--- src/rtl/tlk2711_tx_pattern_gen_if.sv ---
// Write-side bus from the pattern generator into the TLK2711 TX FIFO.
// A word moves on every clock edge where o_valid and i_ready are both high; while
// o_valid is high and i_ready is low, o_data/o_last stay constant and o_valid holds.
interface tlk2711_tx_pattern_gen_if;
  logic        o_valid;
  logic [63:0] o_data;
  logic        o_last;
  logic        i_ready;

  modport master (output o_valid, output o_data, output o_last, input i_ready);
  modport slave  (input o_valid, input o_data, input o_last, output i_ready);
endinterface

--- src/rtl/tlk2711_tx_pattern_gen.sv ---
// Test-pattern producer for the TLK2711 TX FIFO self-check: framed ramp words,
// a tail word per frame, a frame count per run and a fixed inter-frame gap.
module tlk2711_tx_pattern_gen #(
  parameter int          LEN_MODE3   = 5376,
  parameter int          LEN_DEFAULT = 434,
  parameter int          GAP_CYCLES  = 16,
  parameter logic [63:0] TAIL_WORD   = 64'hFFFF_FFFF_FFFF_FFFF
) (
  input  logic                             clk,
  input  logic                             rst_n,
  input  logic                             i_soft_rst,
  input  logic                             i_gen_ena,
  input  logic                             i_tx_start,
  input  logic [2:0]                       i_tx_mode,
  input  logic [15:0]                      i_frame_num,
  tlk2711_tx_pattern_gen_if.master         tx,
  output logic                             o_busy,
  output logic                             o_done,
  output logic [15:0]                      o_frame_cnt,
  output logic [2:0]                       o_state
);

  typedef enum logic [2:0] {S_IDLE, S_LOAD, S_SEND, S_GAP, S_DONE} state_t;

  localparam logic [15:0] LEN3     = 16'(LEN_MODE3);
  localparam logic [15:0] LEN_DEF  = 16'(LEN_DEFAULT);
  localparam logic [15:0] GAP_LAST = 16'(GAP_CYCLES - 1);

  state_t      state, state_next;
  logic        start_q, start_r, start_p;
  logic [15:0] len, len_next;
  logic [15:0] num, num_next;
  logic [15:0] gen, gen_next;
  logic [15:0] word_cnt, word_next;
  logic [15:0] frame_cnt, frame_next;
  logic [15:0] gap_cnt, gap_next;
  logic        send, tail, xfer;

  // start_q samples the pin; the edge is taken between start_q and start_r,
  // so a start first seen at edge N reaches LOAD at N+1.
  assign start_p = start_q & ~start_r;
  assign send    = (state == S_SEND);
  assign tail    = (word_cnt == len);
  assign xfer    = send & tx.i_ready;

  always_ff @(posedge clk or negedge rst_n) begin
    if (!rst_n)          state <= S_IDLE;
    else if (i_soft_rst) state <= S_IDLE;
    else                 state <= state_next;
  end

  always_comb begin
    state_next = state;
    len_next   = len;
    num_next   = num;
    gen_next   = gen;
    word_next  = word_cnt;
    frame_next = frame_cnt;
    gap_next   = gap_cnt;
    if (!i_gen_ena) begin
      if (state != S_IDLE) begin
        state_next = S_IDLE;
        gen_next   = 16'h0001;
        word_next  = 16'd0;
      end
    end else begin
      case (state)
        S_IDLE: if (start_p) state_next = S_LOAD;
        S_LOAD: begin
          len_next   = (i_tx_mode == 3'd3) ? LEN3 : LEN_DEF;
          num_next   = i_frame_num;
          gen_next   = 16'h0001;
          word_next  = 16'd0;
          frame_next = 16'd0;
          state_next = S_SEND;
        end
        S_SEND: begin
          if (xfer) begin
            if (!tail) begin
              word_next = word_cnt + 16'd1;
              gen_next  = gen + 16'h0202;
            end else begin
              frame_next = frame_cnt + 16'd1;
              gen_next   = 16'h0001;
              word_next  = 16'd0;
              gap_next   = 16'd0;
              if ((num != 16'd0) && (frame_cnt + 16'd1 == num)) state_next = S_DONE;
              else if (GAP_CYCLES == 0)                         state_next = S_SEND;
              else                                              state_next = S_GAP;
            end
          end
        end
        S_GAP: begin
          if (gap_cnt == GAP_LAST) state_next = S_SEND;
          else                     gap_next   = gap_cnt + 16'd1;
        end
        S_DONE:  state_next = S_IDLE;
        default: state_next = S_IDLE;
      endcase
    end
  end

  always_ff @(posedge clk or negedge rst_n) begin
    if (!rst_n) begin
      start_q   <= 1'b0;
      start_r   <= 1'b0;
      len       <= LEN_DEF;
      num       <= 16'd0;
      gen       <= 16'h0001;
      word_cnt  <= 16'd0;
      frame_cnt <= 16'd0;
      gap_cnt   <= 16'd0;
    end else if (i_soft_rst) begin
      start_q   <= 1'b0;
      start_r   <= 1'b0;
      len       <= LEN_DEF;
      num       <= 16'd0;
      gen       <= 16'h0001;
      word_cnt  <= 16'd0;
      frame_cnt <= 16'd0;
      gap_cnt   <= 16'd0;
    end else begin
      start_q   <= i_tx_start;
      start_r   <= start_q;
      len       <= len_next;
      num       <= num_next;
      gen       <= gen_next;
      word_cnt  <= word_next;
      frame_cnt <= frame_next;
      gap_cnt   <= gap_next;
    end
  end

  // Data is forced to zero outside SEND so an abort or reset clears the bus at once.
  assign tx.o_valid  = send;
  assign tx.o_last   = send & tail;
  assign tx.o_data   = !send ? 64'd0 : (tail ? TAIL_WORD : {4{gen}});
  assign o_busy      = (state != S_IDLE);
  assign o_done      = (state == S_DONE);
  assign o_frame_cnt = frame_cnt;
  assign o_state     = state;

endmodule
--- src/flat_wrapper.sv ---
// flat-port wrapper written by rule: the top's interface ports become plain ports
module tlk2711_tx_pattern_gen_flat 
#(
  parameter int          LEN_MODE3   = 5376,
  parameter int          LEN_DEFAULT = 434,
  parameter int          GAP_CYCLES  = 16,
  parameter logic [63:0] TAIL_WORD   = 64'hFFFF_FFFF_FFFF_FFFF
)
  (clk, rst_n, i_soft_rst, i_gen_ena, i_tx_start, i_tx_mode, i_frame_num, o_busy, o_done, o_frame_cnt, o_state, tx_o_valid, tx_o_data, tx_o_last, tx_i_ready);
  tlk2711_tx_pattern_gen_if tx_i ();
  input  logic clk;
  input  logic rst_n;
  input  logic i_soft_rst;
  input  logic i_gen_ena;
  input  logic i_tx_start;
  input  logic [2:0] i_tx_mode;
  input  logic [15:0] i_frame_num;
  output logic o_busy;
  output logic o_done;
  output logic [15:0] o_frame_cnt;
  output logic [2:0] o_state;
  output wire logic [$bits(tx_i.o_valid)-1:0] tx_o_valid;
  output wire logic [$bits(tx_i.o_data)-1:0] tx_o_data;
  output wire logic [$bits(tx_i.o_last)-1:0] tx_o_last;
  input wire logic [$bits(tx_i.i_ready)-1:0] tx_i_ready;
  assign tx_o_valid = tx_i.o_valid;
  assign tx_o_data = tx_i.o_data;
  assign tx_o_last = tx_i.o_last;
  assign tx_i.i_ready = tx_i_ready;
  tlk2711_tx_pattern_gen #(.LEN_MODE3(LEN_MODE3), .LEN_DEFAULT(LEN_DEFAULT), .GAP_CYCLES(GAP_CYCLES), .TAIL_WORD(TAIL_WORD)) u_core (.clk(clk), .rst_n(rst_n), .i_soft_rst(i_soft_rst), .i_gen_ena(i_gen_ena), .i_tx_start(i_tx_start), .i_tx_mode(i_tx_mode), .i_frame_num(i_frame_num), .tx(tx_i), .o_busy(o_busy), .o_done(o_done), .o_frame_cnt(o_frame_cnt), .o_state(o_state));
endmodule
--- config.mk ---
export PLATFORM = asap7
export DESIGN_NAME = tlk2711_tx_pattern_gen_flat
export DESIGN_NICKNAME = d
export VERILOG_FILES = /design/src/rtl/tlk2711_tx_pattern_gen_if.sv /design/src/rtl/tlk2711_tx_pattern_gen.sv /design/src/flat_wrapper.sv
export SDC_FILE = /design/constraint.sdc
export NUM_CORES = 1
export LEC_CHECK = 0
export BUFFER_PORTS_ARGS = -buffer_cell BUFx4_ASAP7_75t_R
export CORE_UTILIZATION = 50
export CORNER = TC
export CTS_BUF_LIST = BUFx16f_ASAP7_75t_R
export DETAILED_ROUTE_END_ITERATION = 8
export PLACE_DENSITY_LB_ADDON = 0.12
export SYNTH_ARGS = -nofsm -noshare
export SYNTH_HDL_FRONTEND = slang
export SYNTH_SLANG_ARGS = --single-unit
--- constraint.sdc ---
# times in ps, capacitances in fF
create_clock -name clk -period 560 [get_ports clk]
set_clock_uncertainty 20 [all_clocks]
set_input_delay 112 -clock clk [delete_from_list [all_inputs] [get_ports clk]]
set_output_delay 112 -clock clk [all_outputs]
set_load 2 [all_outputs]
; ---- After elaboration in Yosys (flattened, before gate mapping)
; Cells that the tools add are included.
[word_totals]
out_inout_bits = 87
reg_bits = 101
word_cells = 90
[op_classes]
add_sub_neg = 4
bitwise_logic = 4
n_reduce_logical = 14
eq_ne = 16
muxes = 43
[ops]
columns = operator, count
row1 = 16-bit two-way mux, 25
row2 = 64-bit two-way mux, 2
row3 = 16-bit case mux with 2 select lines, 4
row4 = 16-bit by 1-bit adder with 16-bit output (second input constant), 3
row5 = 16-bit equality test, 2
row6 = 3-bit two-way mux, 8
row7 = 16-bit by 10-bit adder with 16-bit output (second input constant), 1
row8 = 16-bit by 4-bit equality test with 1-bit output (second input constant), 1
row9 = 16-bit nonzero test, 1
row10 = 13-bit two-way mux, 1
row11 = 3-bit case mux with 4 select lines, 1
row12 = 3-bit nonzero test, 4
row13 = 5-bit AND reduction, 2
row14 = 3-bit by 2-bit equality test with 1-bit output (second input constant), 3
row15 = 3-bit != test (second input constant), 3
row16 = 4-bit by 3-bit != test with 1-bit output (second input constant), 2
row17 = 4-bit != test (second input constant), 2
row18 = 4-bit by 2-bit != test with 1-bit output (second input constant), 1
row19 = 4-bit AND reduction, 1
row20 = 2-bit nonzero test, 2
row21 = 1-bit AND, 3
row22 = 3-bit by 1-bit equality test with 1-bit output (second input constant), 1
row23 = 3-bit equality test (second input constant), 1
row24 = 3-bit logical NOT, 1
row25 = other kinds (5), 6

; ---- Depth between registers and ports, before layout
; Gate-level depths: netlist of run 1.
[logic_depth]
word_depth = 9
depth_mapped = 9
depth_no_buf = 7

; ---- Least setup slack after synthesis of run 1
; Ideal clock, no wire load.
[synth_path]
path_type = register -> output
from = reg u_core.word_cnt[11]
to = out tx_o_data[21]
stages_incl_launch_ff = 8
setup_slack_ps = 120.0
t_arrival_ps = 308.0
required_time_ps = 428.0
n_path_buf = 3
cell_sequence = DFFASRHQNx1 -> AND4x1 -> AND5x1 -> NAND3x1 -> BUFx2 -> BUFx2 -> AOI21x1 -> BUFx2
[synth_between]
elab_chain_len = 3
[synth_rtl]
columns = element, line_no
row1 = from (decl), tlk2711_tx_pattern_gen.sv:34  ; logic [15:0] word_cnt, word_next;
row2 = from (signal assigned), tlk2711_tx_pattern_gen.sv:128  ; word_cnt <= word_next;
row3 = 16-bit equality test, tlk2711_tx_pattern_gen.sv:43  ; assign tail = (word_cnt == len);
row4 = 64-bit two-way mux (2 in a row), tlk2711_tx_pattern_gen.sv:137  ; assign tx.o_data = !send ? 64'd0 : (tail ? TAIL_WORD : {4{gen}});
row5 = to (decl), flat_wrapper.sv:23  ; output wire logic [$bits(tx_i.o_data)-1:0] tx_o_data;
; Every way passes these cells.

; ---- Worst setup path after layout of run 1
[layout_path]
from = reg u_core.word_cnt[11]
to = out tx_o_data[45]
; The elaborated chain is that of the path after synthesis.

==> flow_metrics.env, run 1 <==
export IMPL_routed_wl_um=1790
export IMPL_syn_area_per_cell_um2=0.133
export IMPL_hold_buffers=0
export IMPL_synth_common_cells="DFFASRHQNx1, BUFx2, INVx1, AO21x1, AND3x1"
export IMPL_gp_congestion=0.601
export IMPL_fp_dieH_um=14.8
export IMPL_leakage_nw=86.2
export IMPL_synth_seq_area_share=0.401
export IMPL_wl_per_cell_um=2.09
export IMPL_synth_most_common_cell="DFFASRHQNx1"
export IMPL_cpPeakStageDelay_ps=75
export IMPL_worstSetupStartpointType="register"
export IMPL_num_rows=47
export IMPL_holdPathEnd="u_core.start_r"
export IMPL_endpoint_kind="primary output"
export IMPL_cts_root_buf="BUFx16f"
export IMPL_cts_clk_slew_worst_paths_ps=15
export IMPL_instances_no_fill=856
export IMPL_period_share=0.874
export IMPL_antenna_cells=0
export IMPL_r2r_end="u_core.gen[7]"
export IMPL_crit_slowest_cell="DFFASRHQNx1"
export IMPL_reg2reg_depth=7
export IMPL_ys_seq_elements=87
export IMPL_synthesis_area_um2=82.2
export IMPL_yosysWarnings=1
export IMPL_cts_buffers=9
export IMPL_drcViolationCount=0
export IMPL_hpwl_um=1330
export IMPL_grt_pass1_wl_um=2870
export IMPL_yosysTopAreaCell="DFFASRHQNx1"
export IMPL_hp_start="u_core.start_q"
export IMPL_netlist_top_cells_area="DFFASRHQNx1, BUFx2, AO21x1, INVx1, AO32x1"
export IMPL_num_io_pins=112
export IMPL_grt_ovfl_total=0
export IMPL_ant_nets=0
export IMPL_relSlewSlack=0.275
export IMPL_htree_levels=3
export IMPL_yosysTopAreaCellShare=0.401
export IMPL_fmax_mhz=2040
export IMPL_path_cells="AND4x1 > AND5x1 > NAND3x1 > BUFx3 > AOI21x1 > BUFx4"
export IMPL_fp_coreArea_um2=162
export IMPL_status="complete, no violations"
export IMPL_clock_latency_ps=50
export IMPL_grt_max_degree=88
export IMPL_crit_required_ps=428
export IMPL_ctsResizeCount=0
export IMPL_dieArea_um2=220
export IMPL_ir_drop_mv=1.75
export IMPL_port_buffers=111
export IMPL_path_class="reg2out"
export IMPL_cts_buffer_depth=2
export IMPL_final_nets=782
export IMPL_hold_viol=0
export IMPL_finalSetupViolCount=0
export IMPL_rsz0062_at_grt="false"
export IMPL_layout_drive_gt1_share=0.294
export IMPL_yosysUniqueCellTypes=33
export IMPL_worstMarginPinSlew_ps=232
export IMPL_cts_tree="built"
export IMPL_drtPass1Iterations=4
export IMPL_final_max_slew_viol_count=0
export IMPL_placed_cells=840
export IMPL_grt_pass1_vias=5747
export IMPL_hold_path_class="reg2reg"
export IMPL_fillers=857
export IMPL_arrival_ps=357
export IMPL_r2r_start="u_core.word_cnt[4]"
export IMPL_drt_initial_drc_count=206
export IMPL_path_max_fanout=19
export IMPL_async_flop_share=1.00
export IMPL_vias=6375
export IMPL_r2r_slack_ps=105
export IMPL_hold_depth=1
export IMPL_synth_ff_type="DFFASRHQNx1"
export IMPL_clock_sinks=87
export IMPL_track_usage=0.0978
export IMPL_drv_cap=0
export IMPL_powerDensity_mw_per_mm2=3710
export IMPL_fin_crit_ps=489
export IMPL_via_per_inst=7.45
export IMPL_area_growth_pct=20.8
export IMPL_die_w_um=14.8
export IMPL_initial_core_util=0.508
export IMPL_syn_instance_count=620
export IMPL_postCtsSetupBuffers=0
export IMPL_tns_ps=0
logic make-up after synthesis:
family / share of synthesized area
and+or+nand+nor: 0.239
DFF: 0.401
buffers and inverters: 0.104
other: 0.000532
xor gates and xnor gates: 0.0507
AOI/OAI and AO/OA: 0.205
metal layers:
metal / GRT usage / wire, um / vias up
M1: - / - / 2324
M2: 0.235 / 676 / 3546
M3: 0.189 / 879 / 434
M4: 0.0310 / 188 / 71
M5: 0.0238 / 48 / 0
M6: 0 / 0 / 0
M7: 0 / 0 / -
cell type report:
cell class,instances,area (um^2),share of cell area
multi-input cells,388,40.7,0.410
well taps,94,2.74,0.0276
inverters,70,3.06,0.0308
tie cells,87,3.81,0.0383
clock inverters,7,1.53,0.0154
repair buffers,114,11.6,0.117
flip-flops and latches,87,33.0,0.332
clock buffers,9,2.89,0.0291
layout by cell type (no fill, tap or decap), drive strengths merged, types with 20 or more instances in the layout:
master / n
AND2: 31
AND3: 34
AO21: 58
AO32: 26
AOI21: 20
BUF: 123
DFFASRHQN: 87
INV: 73
NAND2: 20
NOR2: 21
OR3: 26
TIEHI: 87
registers in the layout, summed over array words and instances, names as in the netlist:
name	cells
u_core.gen	16
u_core.start_q	1
u_core.o_state	3
u_core.word_cnt	16
u_core.len	2
u_core.start_r	1
u_core.gap_cnt	16
u_core.num	16
u_core.o_frame_cnt	16
power breakdown:
part | leakage [nW] | internal, mW | switching [mW]
Combinational | 68.2 | 0.0212 | 0.0306
Clock | 5.52 | 0.118 | 0.0875
Sequential | 12.4 | 0.107 | 0.00410
Total | 86.2 | 0.246 | 0.122
worst max-delay path by stage:
stage	from	to	slack, ps
3_3_place_gp	u_core.word_cnt[4]	u_core.gen[7]	109
6_report	u_core.word_cnt[11]	tx_o_data[45]	71
2_1_floorplan	u_core.word_cnt[11]	tx_o_data[21]	120
4_1_cts	u_core.word_cnt[11]	tx_o_data[11]	75
5_1_grt	u_core.word_cnt[11]	tx_o_data[11]	60
3_5_place_dp	u_core.word_cnt[4]	u_core.gen[5]	108
per-stage QoR:
step	util	area [um^2]	setup WS, ps	hold slack [ps]	total power [mW]
final	0.614	99.3	70.7	39.4	0.369
after CTS	0.614	99.3	74.6	39.3	0.370
after global routing	0.614	99.3	59.9	40.8	0.378
after global placement	0.586	94.8	109	38.5	0.164
after detailed placement	0.586	94.8	108	39.4	0.165
after floorplan	-	86.0	120	36.7	0.151
worst max-delay path, delay by kind of cell, from the launching register on:
family          cells  cell delay [ps]
simple gates        3              114
flops               1               75
compound gates      1               29
buf+inv             2               80
(Power assumes the default switching activity.)
==> run 2, diff against run 1 <==
--- a/config.mk
+++ b/config.mk
@@ -6,7 +6,7 @@
 export NUM_CORES = 1
 export LEC_CHECK = 0
 export BUFFER_PORTS_ARGS = -buffer_cell BUFx4_ASAP7_75t_R
-export CORE_UTILIZATION = 50
+export CORE_UTILIZATION = 55
 export CORNER = TC
 export CTS_BUF_LIST = BUFx16f_ASAP7_75t_R
 export DETAILED_ROUTE_END_ITERATION = 8
==> flow_metrics.env, run 2 (same netlist as run 1, synthesis figures left out) <==
export IMPL_fp_coreArea_um2=144
export IMPL_track_usage=0.109
export IMPL_path_class="reg2out"
export IMPL_worstSetupStartpointType="register"
export IMPL_htree_levels=3
export IMPL_clock_sinks=87
export IMPL_path_max_fanout=19
export IMPL_endpoint_kind="primary output"
export IMPL_cts_buffer_depth=2
export IMPL_num_io_pins=112
export IMPL_crit_path_start="u_core.word_cnt[11]"
export IMPL_drv_cap=0
export IMPL_arrival_ps=355
export IMPL_crit_slowest_cell="DFFASRHQNx1"
export IMPL_reg2reg_depth=7
export IMPL_rsz0062_at_grt="false"
export IMPL_cts_tree="built"
export IMPL_final_common_cell="BUFx4"
export IMPL_worstMarginPinSlew_ps=215
export IMPL_ir_drop_mv=1.60
export IMPL_layout_drive_gt1_share=0.294
export IMPL_port_buffers=111
export IMPL_cts_clk_slew_worst_paths_ps=12
export IMPL_grt_ovfl_total=0
export IMPL_ctsResizeCount=0
export IMPL_hold_buffers=0
export IMPL_hpwl_um=1310
export IMPL_cts_root_buf="BUFx16f"
export IMPL_cts_buffers=9
export IMPL_fin_crit_ps=487
export IMPL_drtPass1Iterations=4
export IMPL_status="complete, no violations"
export IMPL_dieArea_um2=202
export IMPL_tns_ps=0
export IMPL_gp_congestion=0.571
export IMPL_drt_initial_drc_count=211
export IMPL_path_cells="AND4x1 > AND5x1 > NAND3x1 > BUFx3 > AOI21x1 > BUFx4"
export IMPL_grt_max_degree=88
export IMPL_crit_required_ps=428
export IMPL_hold_depth=1
export IMPL_vias=6361
export IMPL_fp_dieH_um=14.2
export IMPL_ant_nets=0
export IMPL_leakage_nw=86.2
export IMPL_hold_path_class="reg2reg"
export IMPL_r2r_slack_ps=107
export IMPL_die_w_um=14.2
export IMPL_initial_core_util=0.569
export IMPL_fmax_mhz=2050
export IMPL_drcViolationCount=0
export IMPL_relSlewSlack=0.329
export IMPL_via_per_inst=7.48
export IMPL_layout_common_cells="BUFx4, DFFASRHQNx1, TIEHIx1"
export IMPL_routed_wl_um=1770
export IMPL_area_growth_pct=20.4
export IMPL_wl_per_cell_um=2.08
export IMPL_grt_pass1_vias=5712
export IMPL_clock_latency_ps=52
export IMPL_placed_area_um2=94.7
export IMPL_num_rows=44
export IMPL_cpPeakStageDelay_ps=74
export IMPL_r2r_start="u_core.word_cnt[4]"
export IMPL_period_share=0.870
export IMPL_fin_area_um2=99.0
export IMPL_crit_family="simple AND/OR/NAND/NOR gates"
export IMPL_grt_pass1_wl_um=2800
export IMPL_cp_num_cells=6
export IMPL_hold_viol=0
export IMPL_holdPathEnd="u_core.start_r"
export IMPL_final_core_util=0.686
export IMPL_r2r_end="u_core.word_cnt[1]"
export IMPL_finalSetupViolCount=0
export IMPL_final_max_slew_viol_count=0
export IMPL_powerDensity_mw_per_mm2=3730
export IMPL_hp_start="u_core.start_q"
export IMPL_crit_buf_inv=2
export IMPL_postCtsSetupBuffers=0
export IMPL_antenna_cells=0
export IMPL_final_nets=782
## run 2: power by group
| group | internal, mW | switching (mW) |
|---|---|---|
| clock network | 0.119 | 0.0875 |
| registers | 0.107 | 0.00418 |
| logic | 0.0212 | 0.0306 |
| total | 0.247 | 0.122 |
## run 2: layout make-up
cell class | count | area [um^2]
multi-input combinational | 388 | 40.7
tap | 88 | 2.57
clock buffer | 9 | 2.89
clock inverter | 7 | 1.40
inverter | 70 | 3.06
sequential | 87 | 33.0
tie | 87 | 3.81
fill | 784 | 45.4
timing repair buffer | 114 | 11.6
## run 2: worst max-delay path by stage
stage                    endpoint
detailed placement  u_core.gen[6]
global route         tx_o_data[4]
finish              tx_o_data[36]
CTS                  tx_o_data[3]
floorplan           tx_o_data[21]
global placement    u_core.gen[5]
## run 2: worst reg2reg max path, delay by kind of cell, from the launching register on
| family | cells | stage delay [ps] |
|---|---|---|
| buf+inv | 1 | 48 |
| flops | 1 | 85 |
| simple gates | 5 | 247 |
| compound gates | 1 | 33 |
## run 2: layer usage
| metal | wire length, um | GRT usage | vias up |
|---|---|---|---|
| M1 | - | - | 2324 |
| M5 | 60 | 0.0356 | 0 |
| M7 | 0 | 0 | - |
| M4 | 210 | 0.0305 | 73 |
| M2 | 635 | 0.256 | 3460 |
| M6 | 0 | 0 | 0 |
| M3 | 864 | 0.212 | 504 |
## run 2: metrics by stage
| stage | cells | setup WS (ps) | hold slack, ps | total power, mW |
|---|---|---|---|---|
| after floorplan | 706 | 120 | 36.7 | 0.151 |
| final | 850 | 73.1 | 38.6 | 0.369 |
| after global routing | 850 | 61.5 | 40.0 | 0.380 |
| after CTS | 850 | 76.7 | 38.7 | 0.371 |
| after detailed placement | 834 | 111 | 38.6 | 0.165 |
| after global placement | 834 | 112 | 38.4 | 0.164 |
==> run 3, diff against run 2 <==
--- a/config.mk
+++ b/config.mk
@@ -6,7 +6,7 @@
 export NUM_CORES = 1
 export LEC_CHECK = 0
 export BUFFER_PORTS_ARGS = -buffer_cell BUFx4_ASAP7_75t_R
-export CORE_UTILIZATION = 55
+export CORE_UTILIZATION = 57
 export CORNER = TC
 export CTS_BUF_LIST = BUFx16f_ASAP7_75t_R
 export DETAILED_ROUTE_END_ITERATION = 8
==> flow_metrics.env, run 3 (same netlist as run 1, synthesis figures left out) <==
export IMPL_num_rows=44
export IMPL_cpPeakStageDelay_ps=74
export IMPL_final_nets=783
export IMPL_cts_buffers=9
export IMPL_arrival_ps=355
export IMPL_tns_ps=0
export IMPL_holdWs_ps=38.5
export IMPL_dieArea_um2=196
export IMPL_ir_drop_mv=1.89
export IMPL_grt_pass1_vias=5777
export IMPL_path_max_fanout=19
export IMPL_antenna_cells=0
export IMPL_crit_slowest_cell="DFFASRHQNx1"
export IMPL_crit_family="simple AND/OR/NAND/NOR gates"
export IMPL_layout_drive_gt1_share=0.295
export IMPL_powerDensity_mw_per_mm2=3690
export IMPL_layout_common_cells="BUFx4, DFFASRHQNx1, TIEHIx1"
export IMPL_port_buffers=111
export IMPL_crit_buf_inv=2
export IMPL_drv_cap=0
export IMPL_path_cells="AND4x1 > AND5x1 > NAND3x1 > BUFx3 > AOI21x1 > BUFx4"
export IMPL_placed_cells=835
export IMPL_path_class="reg2out"
export IMPL_fin_crit_ps=487
export IMPL_cts_tree="built"
export IMPL_grt_ovfl_total=0
export IMPL_fillers=754
export IMPL_cts_clk_slew_worst_paths_ps=13
export IMPL_num_io_pins=112
export IMPL_drcViolationCount=0
export IMPL_ant_nets=0
export IMPL_initial_core_util=0.580
export IMPL_fp_coreArea_um2=142
export IMPL_gp_congestion=0.557
export IMPL_final_max_slew_viol_count=0
export IMPL_hold_buffers=0
export IMPL_final_core_util=0.696
export IMPL_fin_ws_ps=72.6
export IMPL_via_per_inst=7.54
export IMPL_routed_wl_um=1790
export IMPL_hold_viol=0
export IMPL_drtPass1Iterations=4
export IMPL_drt_initial_drc_count=275
export IMPL_leakage_nw=86.2
export IMPL_endpoint_kind="primary output"
export IMPL_dp_slack_ps=108
export IMPL_rsz0062_at_grt="false"
export IMPL_wl_per_cell_um=2.10
export IMPL_final_common_cell="BUFx4"
export IMPL_hold_path_class="reg2reg"
export IMPL_worstSetupStartpointType="register"
export IMPL_clock_sinks=87
export IMPL_grt_max_degree=56
export IMPL_cts_root_buf="BUFx16f"
export IMPL_vias=6415
export IMPL_period_share=0.870
export IMPL_die_w_um=14.0
export IMPL_instances_no_fill=851
export IMPL_worstMarginPinSlew_ps=145
export IMPL_p_total_mw=0.364
export IMPL_finalSetupViolCount=0
export IMPL_fin_area_um2=98.7
export IMPL_status="complete, no violations"
export IMPL_fmax_mhz=2050
export IMPL_placed_area_um2=94.8
export IMPL_ctsResizeCount=0
export IMPL_area_growth_pct=20.1
export IMPL_postCtsSetupBuffers=0
export IMPL_track_usage=0.112
export IMPL_clock_latency_ps=49
export IMPL_fp_dieH_um=14.0
export IMPL_htree_levels=3
export IMPL_relSlewSlack=0.547
export IMPL_crit_required_ps=428
export IMPL_hpwl_um=1330
export IMPL_grt_pass1_wl_um=2830
export IMPL_cts_buffer_depth=2
[run 3: cell types whose count changed in the layout (fill, tap and decap cells not counted), sizes merged]
cell / delta
INV: +1
BUF: +1
CKINVDC: -1
[run 3: area by class of cell]
type | instances | area (um^2) | share of cell area
clock buffers | 9 | 2.89 | 0.0292
tie cells | 87 | 3.81 | 0.0385
repair buffers | 115 | 11.7 | 0.118
flip-flops and latches | 87 | 33.0 | 0.334
clock inverters | 7 | 1.08 | 0.0109
multi-input cells | 388 | 40.7 | 0.412
well taps | 88 | 2.57 | 0.0260
inverters | 70 | 3.06 | 0.0310
[run 3: worst register-to-register path, delay by kind of cell (launching register included)]
kind | cells | stage delay [ps]
compound gates | 1 | 32
buf+inv | 1 | 48
flops | 1 | 84
simple gates | 5 | 249
[run 3: final timing paths]
| path | startpoint | endpoint | slack (ps) | cells after the start |
|---|---|---|---|---|
| max | u_core.word_cnt[11] | tx_o_data[57] | 73 | 6 |
| min | u_core.start_q | u_core.start_r | 39 | 1 |
| min in group asynchronous | rst_n | u_core.o_frame_cnt[4] | 66 | 1 |
| min reg2reg | u_core.start_q | u_core.start_r | 39 | 1 |
| max in group asynchronous | rst_n | u_core.gen[3] | 328 | 2 |
| max reg2reg | u_core.word_cnt[4] | u_core.gen[5] | 107 | 7 |
[run 3: layer usage]
layer / wire [um] / global-route usage / vias to the layer above / part of all wire
M7: 0 / 0 / - / 0
M6: 0 / 0 / 0 / 0
M5: 61 / 0.0363 / 0 / 0.034
M4: 211 / 0.0307 / 69 / 0.12
M3: 888 / 0.220 / 494 / 0.50
M2: 626 / 0.261 / 3526 / 0.35
M1: - / - / 2326 / -
[run 3: where the power goes]
group          internal, mW  switching [mW]  total [mW]
clock network         0.117          0.0842       0.201
registers             0.107         0.00421       0.111
logic                0.0213          0.0307      0.0521
total                 0.245           0.119       0.364
